==> config.mk <==
export PLATFORM = ihp-sg13g2
export DESIGN_NAME = mem_access_unit
export DESIGN_NICKNAME = d
export VERILOG_FILES = /design/src/rtl/mem_access_unit.sv
export SDC_FILE = /design/constraint.sdc
export NUM_CORES = 1
export LEC_CHECK = 0
export ABC_AREA = 1
export ABC_CLOCK_PERIOD_IN_PS = 1450
export BUFFER_PORTS_ARGS = -buffer_cell sg13g2_buf_2
export CORE_ASPECT_RATIO = 2
export CORE_UTILIZATION = 56
export CTS_CLUSTER_DIAMETER = 120
export CTS_CLUSTER_SIZE = 4
export DETAILED_ROUTE_END_ITERATION = 10
export PLACE_DENSITY = 0.89
export SYNTH_ARGS = -nofsm -noshare
export SYNTH_HDL_FRONTEND = slang
export SYNTH_SLANG_ARGS = --single-unit
==> constraint.sdc <==
create_clock -name clk -period 1.45 [get_ports clk]
set_clock_uncertainty 0.1 [all_clocks]
set_input_delay 0 -clock clk [delete_from_list [all_inputs] [get_ports clk]]
set_output_delay 0 -clock clk [all_outputs]
set_load 0.01 [all_outputs]
==> src/rtl/mem_access_unit.sv <==
// -----------------------------------------------------------------------------
// mem_access_unit
//
// Load/store front end placed in front of a word-addressed data memory.
// Byte addresses are turned into word indices, loads are sliced and
// sign/zero-extended, and sub-word stores (SB/SH) are done as a two-cycle
// read-modify-write because the memory can only write whole words.
// Misaligned or out-of-range requests are flagged and never reach memory.
//
// Ports:
//   clk             system clock, all state changes on the rising edge
//   SYS_reset_n     asynchronous active-low reset
//   LSU_req         access request valid from the MEM stage
//   LSU_op          0 LW, 1 LH, 2 LHU, 3 LB, 4 LBU, 5 SW, 6 SH, 7 SB
//   LSU_addr        byte address
//   LSU_wdata       store data (sub-word stores use the low bits)
//   LSU_rdata       extended load result
//   LSU_stall       hold the MEM stage and its LSU_* inputs this cycle
//   LSU_fault       misaligned or out-of-range access this cycle
//   LSU_bad_addr    address of the most recent faulting access
//   DMEM_address    word index, zero-extended to 32 bits
//   DMEM_data_in    word to write
//   DMEM_mem_write  write strobe
//   DMEM_mem_read   read enable
//   DMEM_data_out   combinational read data from memory
// -----------------------------------------------------------------------------
module mem_access_unit #(
  parameter int MEM_WORDS = 256,
  parameter int IDX_W     = 8
) (
  input  logic        clk,
  input  logic        SYS_reset_n,
  input  logic        LSU_req,
  input  logic [2:0]  LSU_op,
  input  logic [31:0] LSU_addr,
  input  logic [31:0] LSU_wdata,
  output logic [31:0] LSU_rdata,
  output logic        LSU_stall,
  output logic        LSU_fault,
  output logic [31:0] LSU_bad_addr,
  output logic [31:0] DMEM_address,
  output logic [31:0] DMEM_data_in,
  output logic        DMEM_mem_write,
  output logic        DMEM_mem_read,
  input  logic [31:0] DMEM_data_out
);

  localparam logic [2:0] OP_LW  = 3'd0;
  localparam logic [2:0] OP_LH  = 3'd1;
  localparam logic [2:0] OP_LHU = 3'd2;
  localparam logic [2:0] OP_LB  = 3'd3;
  localparam logic [2:0] OP_LBU = 3'd4;
  localparam logic [2:0] OP_SW  = 3'd5;
  localparam logic [2:0] OP_SH  = 3'd6;
  localparam logic [2:0] OP_SB  = 3'd7;

  // First byte address past the end of memory. For a power-of-two memory
  // this adds nothing over the upper-bit test, but it keeps the range check
  // honest if MEM_WORDS is ever set to a non-power-of-two.
  localparam logic [31:0] BYTE_LIMIT = 32'(MEM_WORDS) * 32'd4;

  typedef enum logic {
    ST_IDLE,
    ST_RMW_WR
  } state_t;

  state_t            state_reg, state_next;
  logic [31:0]       merged_reg, merged_next;
  logic [IDX_W-1:0]  idx_reg, idx_next;
  logic [31:0]       bad_addr_reg;

  logic              active;
  logic              misaligned;
  logic              out_of_range;
  logic              fault;
  logic [IDX_W-1:0]  word_idx;
  logic [7:0]        rd_byte [4];
  logic [31:0]       merged_word;
  logic [7:0]        sel_byte;
  logic [15:0]       sel_half;

  assign word_idx = LSU_addr[IDX_W+1:2];

  // Outputs are gated by the reset pin so they drop to zero the moment reset
  // is asserted, even while a request is still held on the inputs.
  assign active = SYS_reset_n && LSU_req && (state_reg == ST_IDLE);

  always_comb begin
    misaligned = 1'b0;
    case (LSU_op)
      OP_LW, OP_SW:         misaligned = |LSU_addr[1:0];
      OP_LH, OP_LHU, OP_SH: misaligned = LSU_addr[0];
      default:              misaligned = 1'b0;
    endcase
  end

  assign out_of_range = (|LSU_addr[31:IDX_W+2]) || (LSU_addr >= BYTE_LIMIT);
  assign fault        = active && (misaligned || out_of_range);

  // Per-lane read slicing and store merge. Each lane takes the store byte
  // when SB addresses it, or the matching half of wdata[15:0] when SH covers
  // it; otherwise the lane keeps what memory returned.
  genvar gi;
  generate
    for (gi = 0; gi < 4; gi++) begin : g_lane
      logic byte_hit;
      logic half_hit;
      assign rd_byte[gi] = DMEM_data_out[8*gi +: 8];
      assign byte_hit    = (LSU_op == OP_SB) && (LSU_addr[1:0] == 2'(gi));
      assign half_hit    = (LSU_op == OP_SH) && (LSU_addr[1] == 1'(gi / 2));
      assign merged_word[8*gi +: 8] = byte_hit ? LSU_wdata[7:0] :
                                      half_hit ? LSU_wdata[8*(gi%2) +: 8] :
                                                 rd_byte[gi];
    end
  endgenerate

  assign sel_byte = rd_byte[LSU_addr[1:0]];
  assign sel_half = LSU_addr[1] ? DMEM_data_out[31:16] : DMEM_data_out[15:0];

  always_comb begin
    state_next     = state_reg;
    merged_next    = merged_reg;
    idx_next       = idx_reg;
    LSU_rdata      = 32'h0;
    LSU_stall      = 1'b0;
    DMEM_address   = 32'h0;
    DMEM_data_in   = 32'h0;
    DMEM_mem_write = 1'b0;
    DMEM_mem_read  = 1'b0;

    case (state_reg)
      ST_IDLE: begin
        if (active && !fault) begin
          DMEM_address = {{(32-IDX_W){1'b0}}, word_idx};
          case (LSU_op)
            OP_LW: begin
              DMEM_mem_read = 1'b1;
              LSU_rdata     = DMEM_data_out;
            end
            OP_LH: begin
              DMEM_mem_read = 1'b1;
              LSU_rdata     = {{16{sel_half[15]}}, sel_half};
            end
            OP_LHU: begin
              DMEM_mem_read = 1'b1;
              LSU_rdata     = {16'h0, sel_half};
            end
            OP_LB: begin
              DMEM_mem_read = 1'b1;
              LSU_rdata     = {{24{sel_byte[7]}}, sel_byte};
            end
            OP_LBU: begin
              DMEM_mem_read = 1'b1;
              LSU_rdata     = {24'h0, sel_byte};
            end
            OP_SW: begin
              DMEM_mem_write = 1'b1;
              DMEM_data_in   = LSU_wdata;
            end
            default: begin
              // SH/SB: read the word now, write the merged word next cycle.
              DMEM_mem_read = 1'b1;
              LSU_stall     = 1'b1;
              merged_next   = merged_word;
              idx_next      = word_idx;
              state_next    = ST_RMW_WR;
            end
          endcase
        end
      end

      ST_RMW_WR: begin
        // Inputs still hold the same store here and are deliberately ignored.
        if (SYS_reset_n) begin
          DMEM_mem_write = 1'b1;
          DMEM_data_in   = merged_reg;
          DMEM_address   = {{(32-IDX_W){1'b0}}, idx_reg};
        end
        state_next = ST_IDLE;
      end

      default: state_next = ST_IDLE;
    endcase
  end

  always_ff @(posedge clk or negedge SYS_reset_n) begin
    if (!SYS_reset_n) begin
      state_reg    <= ST_IDLE;
      merged_reg   <= 32'h0;
      idx_reg      <= '0;
      bad_addr_reg <= 32'h0;
    end else begin
      state_reg  <= state_next;
      merged_reg <= merged_next;
      idx_reg    <= idx_next;
      if (fault) begin
        bad_addr_reg <= LSU_addr;
      end
    end
  end

  assign LSU_fault    = fault;
  assign LSU_bad_addr = bad_addr_reg;

endmodule

==> results.py, run 1 <==
metrics = {
    "drt": {
        "wl_metal2_um": 17800,
        "drt_iter0_markers": 911,
        "via_count": 7785,
        "metal4_length_um": 5860,
        "dr_wl_metal3_um": 13300,
        "wl_um": 36900,
        "dr.pass1.iters": 5,
        "drc": 0,
        "routedWlPerCell_um": 30.5,
        "ant_nets": 0,
        "viasPerCell": 6.42,
    },
    "outcome": {
        "violations": "max-fanout violations, negative setup slack",
        "status": "finished, violations left",
    },
    "finish": {
        "fin_util_pct": 83.9,
        "fin_area_mm2": 0.0145,
        "synthToLayoutAreaGrowth_pct": 47.2,
        "diodes": 0,
        "drive_gt1_share_pct": 26.3,
        "fin_nets": 1309,
    },
    "clock_network": {
        "ctsHtreeMaxLevel": 4,
        "cts-root-buf": "buf_8",
        "cts_tree": "done",
        "insertion_delay_ns": 0.29,
        "cts.sinks": 73,
        "clk_path_buf_depth": 2,
        "numCtsBuffers": 17,
        "cts.clk_slew.worst_paths_ns": 0.03,
    },
    "floorplan": {
        "die_w_um": 129,
        "die_area_mm2": 0.0287,
        "rows": 49,
        "ios": 234,
        "die_h_um": 223,
        "design.core.area_mm2": 0.0173,
        "start_util_pct": 57.0,
        "taps": 0,
    },
    "critical_path": {
        "cp-end-kind": "output port",
        "path_class": "reg -> out",
        "worstSetupStartpoint": "state_reg$_DFF_PN0_",
        "cp_max_fo": 7,
        "worstPathRequired_ns": 1.35,
        "crit_path_start_kind": "register",
        "crit_arrival_ns": 1.46,
        "timing.rr.start": "state_reg$_DFF_PN0_",
    },
    "timing": {
        "finalCritPeriodShare_pct": 108,
        "finalHoldViolCount": 0,
        "rsz0062_at_grt": "true",
        "relSlewSlack_pct": 86.3,
        "period_needed_ns": 1.56,
        "timing.final.ws_setup_ns": -0.110,
        "slew_violations": 0,
        "fmax_mhz": 641,
        "setup_violations": 50,
        "worstMarginPinSlew_ns": 0.345,
        "drv_fanout": 1,
    },
    "synthesis": {
        "ys_ff_latch": 73,
        "synthTopCellsByArea": "dfrbpq_1 36%, nand2_1 25%, nand3_1 12%, nor2_1 4.2%, inv_1 3.3%",
        "netlist_instances": 849,
        "synth_top_area_share_pct": 36.2,
        "post_synth_num_cell_types": 24,
        "yosys.area.top_type": "dfrbpq_1",
        "ys.warnings.count": 1,
        "ys_seq_area_share_pct": 36.2,
        "netlist_area_mm2": 0.00988,
        "ys_top_cells_by_count": "344 x nand2_1, 136 x nand3_1, 73 x dfrbpq_1",
        "syn_area_per_cell_um2": 11.6,
        "ys.flop_type": "dfrbpq_1",
        "synthMostInstantiatedCell": "nand2_1",
    },
    "placement": {
        "place_congestion": 0.602,
        "hpwl_um": 24000,
        "placed_area_mm2": 0.0119,
        "portBuffers": 209,
    },
    "global_route": {
        "grt_max_degree": 17,
        "grt_usage_pct": 16.5,
        "grt_first_pass_wirelength_um": 50800,
        "grt-ovfl-total": 0,
        "grt_pass1_vias": 6742,
        "antenna_found_initial": 0,
    },
    "min_path": {
        "hp-class": "in -> reg",
        "min_from": "DMEM_data_out[19]",
    },
    "power_and_ir_drop": {
        "ir_drop_v": 0.00986,
        "p_leak_nw": 324,
        "p_per_area_mw_per_mm2": 422,
    },
    "flow_run": {
        "drv_cap": 0,
    },
}
through the flow:
| step | worst slack [ns] | setup TNS, ns | power, W | std cells | hold WS [ns] |
|---|---|---|---|---|---|
| finish | -0.110 | -1.69 | 0.00614 | 1212 | 0.00136 |
| global route | -0.172 | -6.67 | 0.00629 | 1212 | 0.0102 |
| CTS | -0.0162 | -0.0192 | 0.00600 | 1202 | 0.000515 |
| detailed placement | 0.0865 | 0 | 0.00352 | 1103 | 0.0837 |
| global placement | 0.0965 | 0 | 0.00350 | 1102 | 0.0800 |
| floorplan | 0.445 | 0 | 0.00320 | 872 | -0.00331 |
what timing repair did:
| item | CTS | global route |
|---|---|---|
| pin swaps | 2 | 13 |
| endpoints found under the setup margin | 43 | 82 |
| endpoints found under the hold margin | 73 | 0 |
| hold buffers | 74 | 0 |
| setup buffers | 1 | 11 |
| gates resized for setup | 9 | 82 |
critical path, stage by stage (launching register included):
cell and delay (ns):
dfrbpq_1 0.18, nand3b_1 0.19, nor3_2 0.23, buf_8 0.15
buf_16 0.08, buf_2 0.08, nand3_1 0.09, nand2_1 0.06
buf_2 0.10
layout by cell type (no fill, tap or decap), drive strengths merged:
cell / instances
nand3b: 1
nand3: 136
buf: 334
dlygate4sd3: 74
o21ai: 33
a22oi: 9
nor2b: 17
a21oi: 17
nor3: 4
dfrbpq: 73
or2: 1
nand2b: 2
nor2: 59
tielo: 24
nand2: 354
inv: 74
layer usage:
| layer | part of all wire [%] | track usage [%] | up-vias |
|---|---|---|---|
| Metal1 | - | - | 3424 |
| Metal2 | 48 | 45.8 | 3593 |
| Metal3 | 36 | 19.7 | 754 |
| Metal4 | 16 | 3.61 | 14 |
| Metal5 | 0.11 | 0 | - |
cells by family (layout without fill, tap and decap cells):
family,count (synthesis),count (layout),share of synthesized area (%)
and+or+nand+nor,574,574,45.8
buffers and inverters,142,482,12.3
other,1,24,0.0735
AOI/OAI and AO/OA,59,59,5.63
DFF,73,73,36.2
power breakdown:
part	internal, W	switching, W	total (W)
Clock	0.00166	0.000749	0.00241
Sequential	0.00285	0.0000490	0.00290
Combinational	0.000364	0.000468	0.000832
Total	0.00488	0.00127	0.00614
final timing paths:
| path | endpoint | slack [ns] | cells past startpoint |
|---|---|---|---|
| max in group asynchronous | LSU_bad_addr[16]$_DFFE_PN0P_ | 0.49 | 4 |
| worst max register to register | merged_reg[25]$_DFFE_PN0P_ | -0.01 | 8 |
| worst min register to register | idx_reg[3]$_DFFE_PN0P_ | 0.19 | 2 |
| min in group asynchronous | idx_reg[0]$_DFFE_PN0P_ | 0.08 | 2 |
| worst max-delay path | DMEM_data_in[7] | -0.11 | 8 |
| worst min-delay path | merged_reg[19]$_DFFE_PN0P_ | 0.001 | 5 |
layout make-up:
cell class	count	area (um^2)
clock buffer	17	749
tie	24	174
inverter	67	401
clock inverter	7	38.1
multi-input combinational	633	5230
timing repair buffer	391	4380
sequential	73	3580
fill	617	2790
No activity file was read; power rests on OpenSTA's default activity.
==> inputs of run 2 (changes only) <==
--- a/config.mk
+++ b/config.mk
@@ -5,15 +5,16 @@
 export SDC_FILE = /design/constraint.sdc
 export NUM_CORES = 1
 export LEC_CHECK = 0
-export ABC_AREA = 1
+export ABC_AREA = 0
 export ABC_CLOCK_PERIOD_IN_PS = 1450
 export BUFFER_PORTS_ARGS = -buffer_cell sg13g2_buf_2
 export CORE_ASPECT_RATIO = 2
-export CORE_UTILIZATION = 56
+export CORE_UTILIZATION = 55
 export CTS_CLUSTER_DIAMETER = 120
 export CTS_CLUSTER_SIZE = 4
 export DETAILED_ROUTE_END_ITERATION = 10
-export PLACE_DENSITY = 0.89
+export PLACE_DENSITY = 0.88
 export SYNTH_ARGS = -nofsm -noshare
 export SYNTH_HDL_FRONTEND = slang
 export SYNTH_SLANG_ARGS = --single-unit
+export TNS_END_PERCENT = 10
==> run 2 against run 1 <==
Effect of this change: worst hold slack improved by 0.034 ns; the run still ends with max-fanout violations, negative setup slack unresolved; global-route usage decreased by 0.52 points; fmax decreased by 0.24%; cell area decreased by 5.7%; largest cell class unchanged; non-clock buffer count decreased by 23; combinational power increased by 9.6%; core utilization decreased by 1.4 points; sequential power about the same; die area decreased by 2.5%; first-iteration DRC count decreased by 8.7%; sequential cell count unchanged; critical path type is now in -> out; power increased by 2.8%.
==> results.py, run 2 <==
metrics = {
    "finish": {
        "fin_area_mm2": 0.0137,
        "mostFrequentLayoutCell": "buf_2",
        "final_cell_mix": "218 x buf_2, 110 x mux2_1, 93 x nand2_1",
        "fin_cells": 963,
        "drive_gt1_share_pct": 28.2,
        "synthToLayoutAreaGrowth_pct": 46.0,
        "fin_nets": 1060,
        "diodes": 0,
    },
    "floorplan": {
        "rows": 48,
        "die_h_um": 220,
        "design.core.area_mm2": 0.0166,
        "ios": 234,
        "taps": 0,
        "die_area_mm2": 0.0280,
        "die_w_um": 127,
        "start_util_pct": 56.5,
    },
    "min_path": {
        "worstHoldPathCells": 4,
        "hp-class": "in -> reg",
        "hold-path-endpoint": "merged_reg[14]$_DFFE_PN0P_",
        "min_from": "DMEM_data_out[14]",
    },
    "flow_run": {
        "drv_cap": 0,
    },
    "critical_path": {
        "crit_arrival_ns": 1.46,
        "worstPathRequired_ns": 1.35,
        "critPathSlowestCell": "nand4_1",
        "r2r_slack_ns": 0.01,
        "timing.rr.start": "state_reg$_DFF_PN0_",
        "path_class": "in -> out",
        "cp_max_fo": 4,
        "r2r-end": "idx_reg[1]$_DFFE_PN0P_",
        "cp_cell_sequence": "buf_2 -> nor4_2 -> nand4_1 -> nor2_1 -> nand4_1 -> buf_4 -> buf_1 -> buf_1 -> o21ai_1 -> buf_2",
        "cp-end-kind": "output port",
        "crit_path_start_kind": "input port",
        "reg2reg_depth": 6,
        "slowest_delay_ns": 0.25,
    },
    "timing": {
        "rsz0062_at_grt": "true",
        "period_needed_ns": 1.56,
        "fmax_mhz": 639,
        "timing.final.ws_setup_ns": -0.114,
        "worstMarginPinSlew_ns": 0.414,
        "finalHoldViolCount": 0,
        "drv_fanout": 1,
        "relSlewSlack_pct": 83.5,
        "slew_violations": 0,
        "finalCritPeriodShare_pct": 108,
        "setup_violations": 33,
    },
    "power_and_ir_drop": {
        "clock_power_share_pct": 39.2,
        "switchingPower_w": 0.00134,
        "p_per_area_mw_per_mm2": 460,
        "p_comb_share_pct": 14.4,
        "seq_power_share_pct": 46.3,
        "p_leak_nw": 334,
        "p_sw_share_pct": 21.2,
        "ir_drop_v": 0.00715,
        "intPower_w": 0.00498,
    },
    "global_route": {
        "grt_pass1_vias": 5944,
        "grt_first_pass_wirelength_um": 48000,
        "grt_max_degree": 17,
        "grt-ovfl-total": 0,
        "grt_usage_pct": 16.0,
        "top_usage_layer": "Metal2",
        "globalRoutemetal2Util_pct": 44.4,
        "antenna_found_initial": 0,
        "grtUsagemetal3_pct": 20.1,
        "grtUsagemetal4_pct": 2.33,
    },
    "drt": {
        "wl_um": 36300,
        "dr.pass1.iters": 5,
        "drt_iter0_markers": 832,
        "viasPerCell": 7.04,
        "via_count": 6781,
        "ant_nets": 0,
        "routedWlPerCell_um": 37.7,
        "drc": 0,
    },
    "outcome": {
        "status": "finished, violations left",
        "violations": "max-fanout violations, negative setup slack",
    },
    "synthesis": {
        "yosys.area.top_type": "dfrbpq_1",
        "ys_top_cells_by_count": "110 x mux2_1, 93 x nand2_1, 73 x dfrbpq_1, 73 x o21ai_1, 65 x inv_1",
        "netlist_instances": 622,
        "ys.flop_type": "dfrbpq_1",
        "post_synth_num_cell_types": 29,
        "ys_ff_latch": 73,
        "ys.warnings.count": 1,
        "syn_area_per_cell_um2": 15.1,
        "ys_seq_area_share_pct": 38.1,
        "synthMostInstantiatedCell": "mux2_1",
        "netlist_area_mm2": 0.00939,
        "synth_top_area_share_pct": 38.1,
        "synthTopCellsByArea": "dfrbpq_1 38%, mux2_1 21%, nand2_1 7.2%, o21ai_1 7.0%, buf_1 4.6%",
    },
    "placement": {
        "placed_area_mm2": 0.0115,
        "place_congestion": 0.631,
        "dp_cells": 857,
        "portBuffers": 209,
        "hpwl_um": 22500,
    },
    "clock_network": {
        "insertion_delay_ns": 0.29,
        "cts-root-buf": "buf_8",
        "cts_tree": "done",
        "cts.clk_slew.worst_paths_ns": 0.03,
        "ctsHtreeMaxLevel": 4,
        "numCtsBuffers": 17,
        "clk_path_buf_depth": 2,
        "cts.sinks": 73,
    },
}
==> run 2: cell count changes in the layout (fill, tap and decap cells not counted), sizes merged, moves of 7 or more <==
cell    change
nand2b      +7
nor4        +9
o21ai      +40
buf        -23
a221oi      +9
a21oi      +19
nor2       -43
nor2b      -15
a21o       +17
nand3     -132
mux2      +111
nand2     -261
==> run 2: worst max path at each step <==
stage / startpoint / endpoint / slack (ns) / cells after the start
final: LSU_addr[31] / DMEM_data_in[7] / -0.11 / 10
after global routing: LSU_addr[31] / DMEM_data_in[7] / -0.28 / 10
after CTS: state_reg$_DFF_PN0_ / DMEM_data_in[20] / 0.001 / 8
after detailed placement: LSU_addr[31] / idx_reg[1]$_DFFE_PN0P_ / -0.05 / 7
after global placement: LSU_addr[31] / merged_reg[23]$_DFFE_PN0P_ / 0.005 / 8
after floorplan: LSU_addr[19] / merged_reg[7]$_DFFE_PN0P_ / 0.17 / 6
==> run 2: repair_timing <==
action	4_1_cts	5_1_grt
pin swaps	2	3
hold buffers	64	10
setup endpoints to repair	21	58
endpoints found under the hold margin	77	10
setup buffers	2	6
resized for setup	1	26
==> run 2: power groups by stage <==
stage	registers [W]	clock network [W]	logic, W
after floorplan	0.00295	0	0.000340
after global placement	0.00292	0	0.000667
after detailed placement	0.00293	0	0.000696
after CTS	0.00291	0.00238	0.000825
after global routing	0.00293	0.00255	0.000963
final	0.00292	0.00248	0.000912
==> run 2: area by class of cell <==
class,instances,area [um^2]
clock inverters,7,38.1
clock buffers,17,749
tie cells,24,174
flip-flops and latches,73,3580
multi-input cells,408,4820
fillers,538,2920
repair buffers,368,4000
inverters,66,363
==> run 2: kinds of logic after synthesis <==
logic type	count (synthesis)	share of synthesized area, %
compound gates	147	15.6
other cells	1	0.0773
flops	73	38.1
mux	112	21.9
buf+inv	140	11.1
simple gates	149	13.3
==> run 2: routing by layer <==
layer   up-vias  routed length (um)
Metal3      682               13700
Metal2     3284               17100
Metal4       10                5510
Metal1     2805                   -
Metal5        -                  29
==> run 2: per-stage QoR <==
step / setup TNS, ns / utilization [%] / total power [W] / setup WS, ns / hold slack (ns)
final: -0.954 / 82.5 / 0.00631 / -0.114 / 0.0354
after global routing: -14.19 / 82.5 / 0.00644 / -0.283 / 0.0337
after CTS: 0 / 80.3 / 0.00612 / 0.00117 / -0.198
after detailed placement: -0.693 / 69.2 / 0.00363 / -0.0530 / 0.0775
after global placement: 0 / 69.2 / 0.00359 / 0.00459 / 0.0765
after floorplan: 0 / - / 0.00329 / 0.165 / -0.00443
==> run 2: critical path: cells and delay by family <==
kind,cells,cell delay [ns]
and+or+nand+nor,4,0.76
buffers and inverters,5,0.51
AOI/OAI and AO/OA,1,0.19
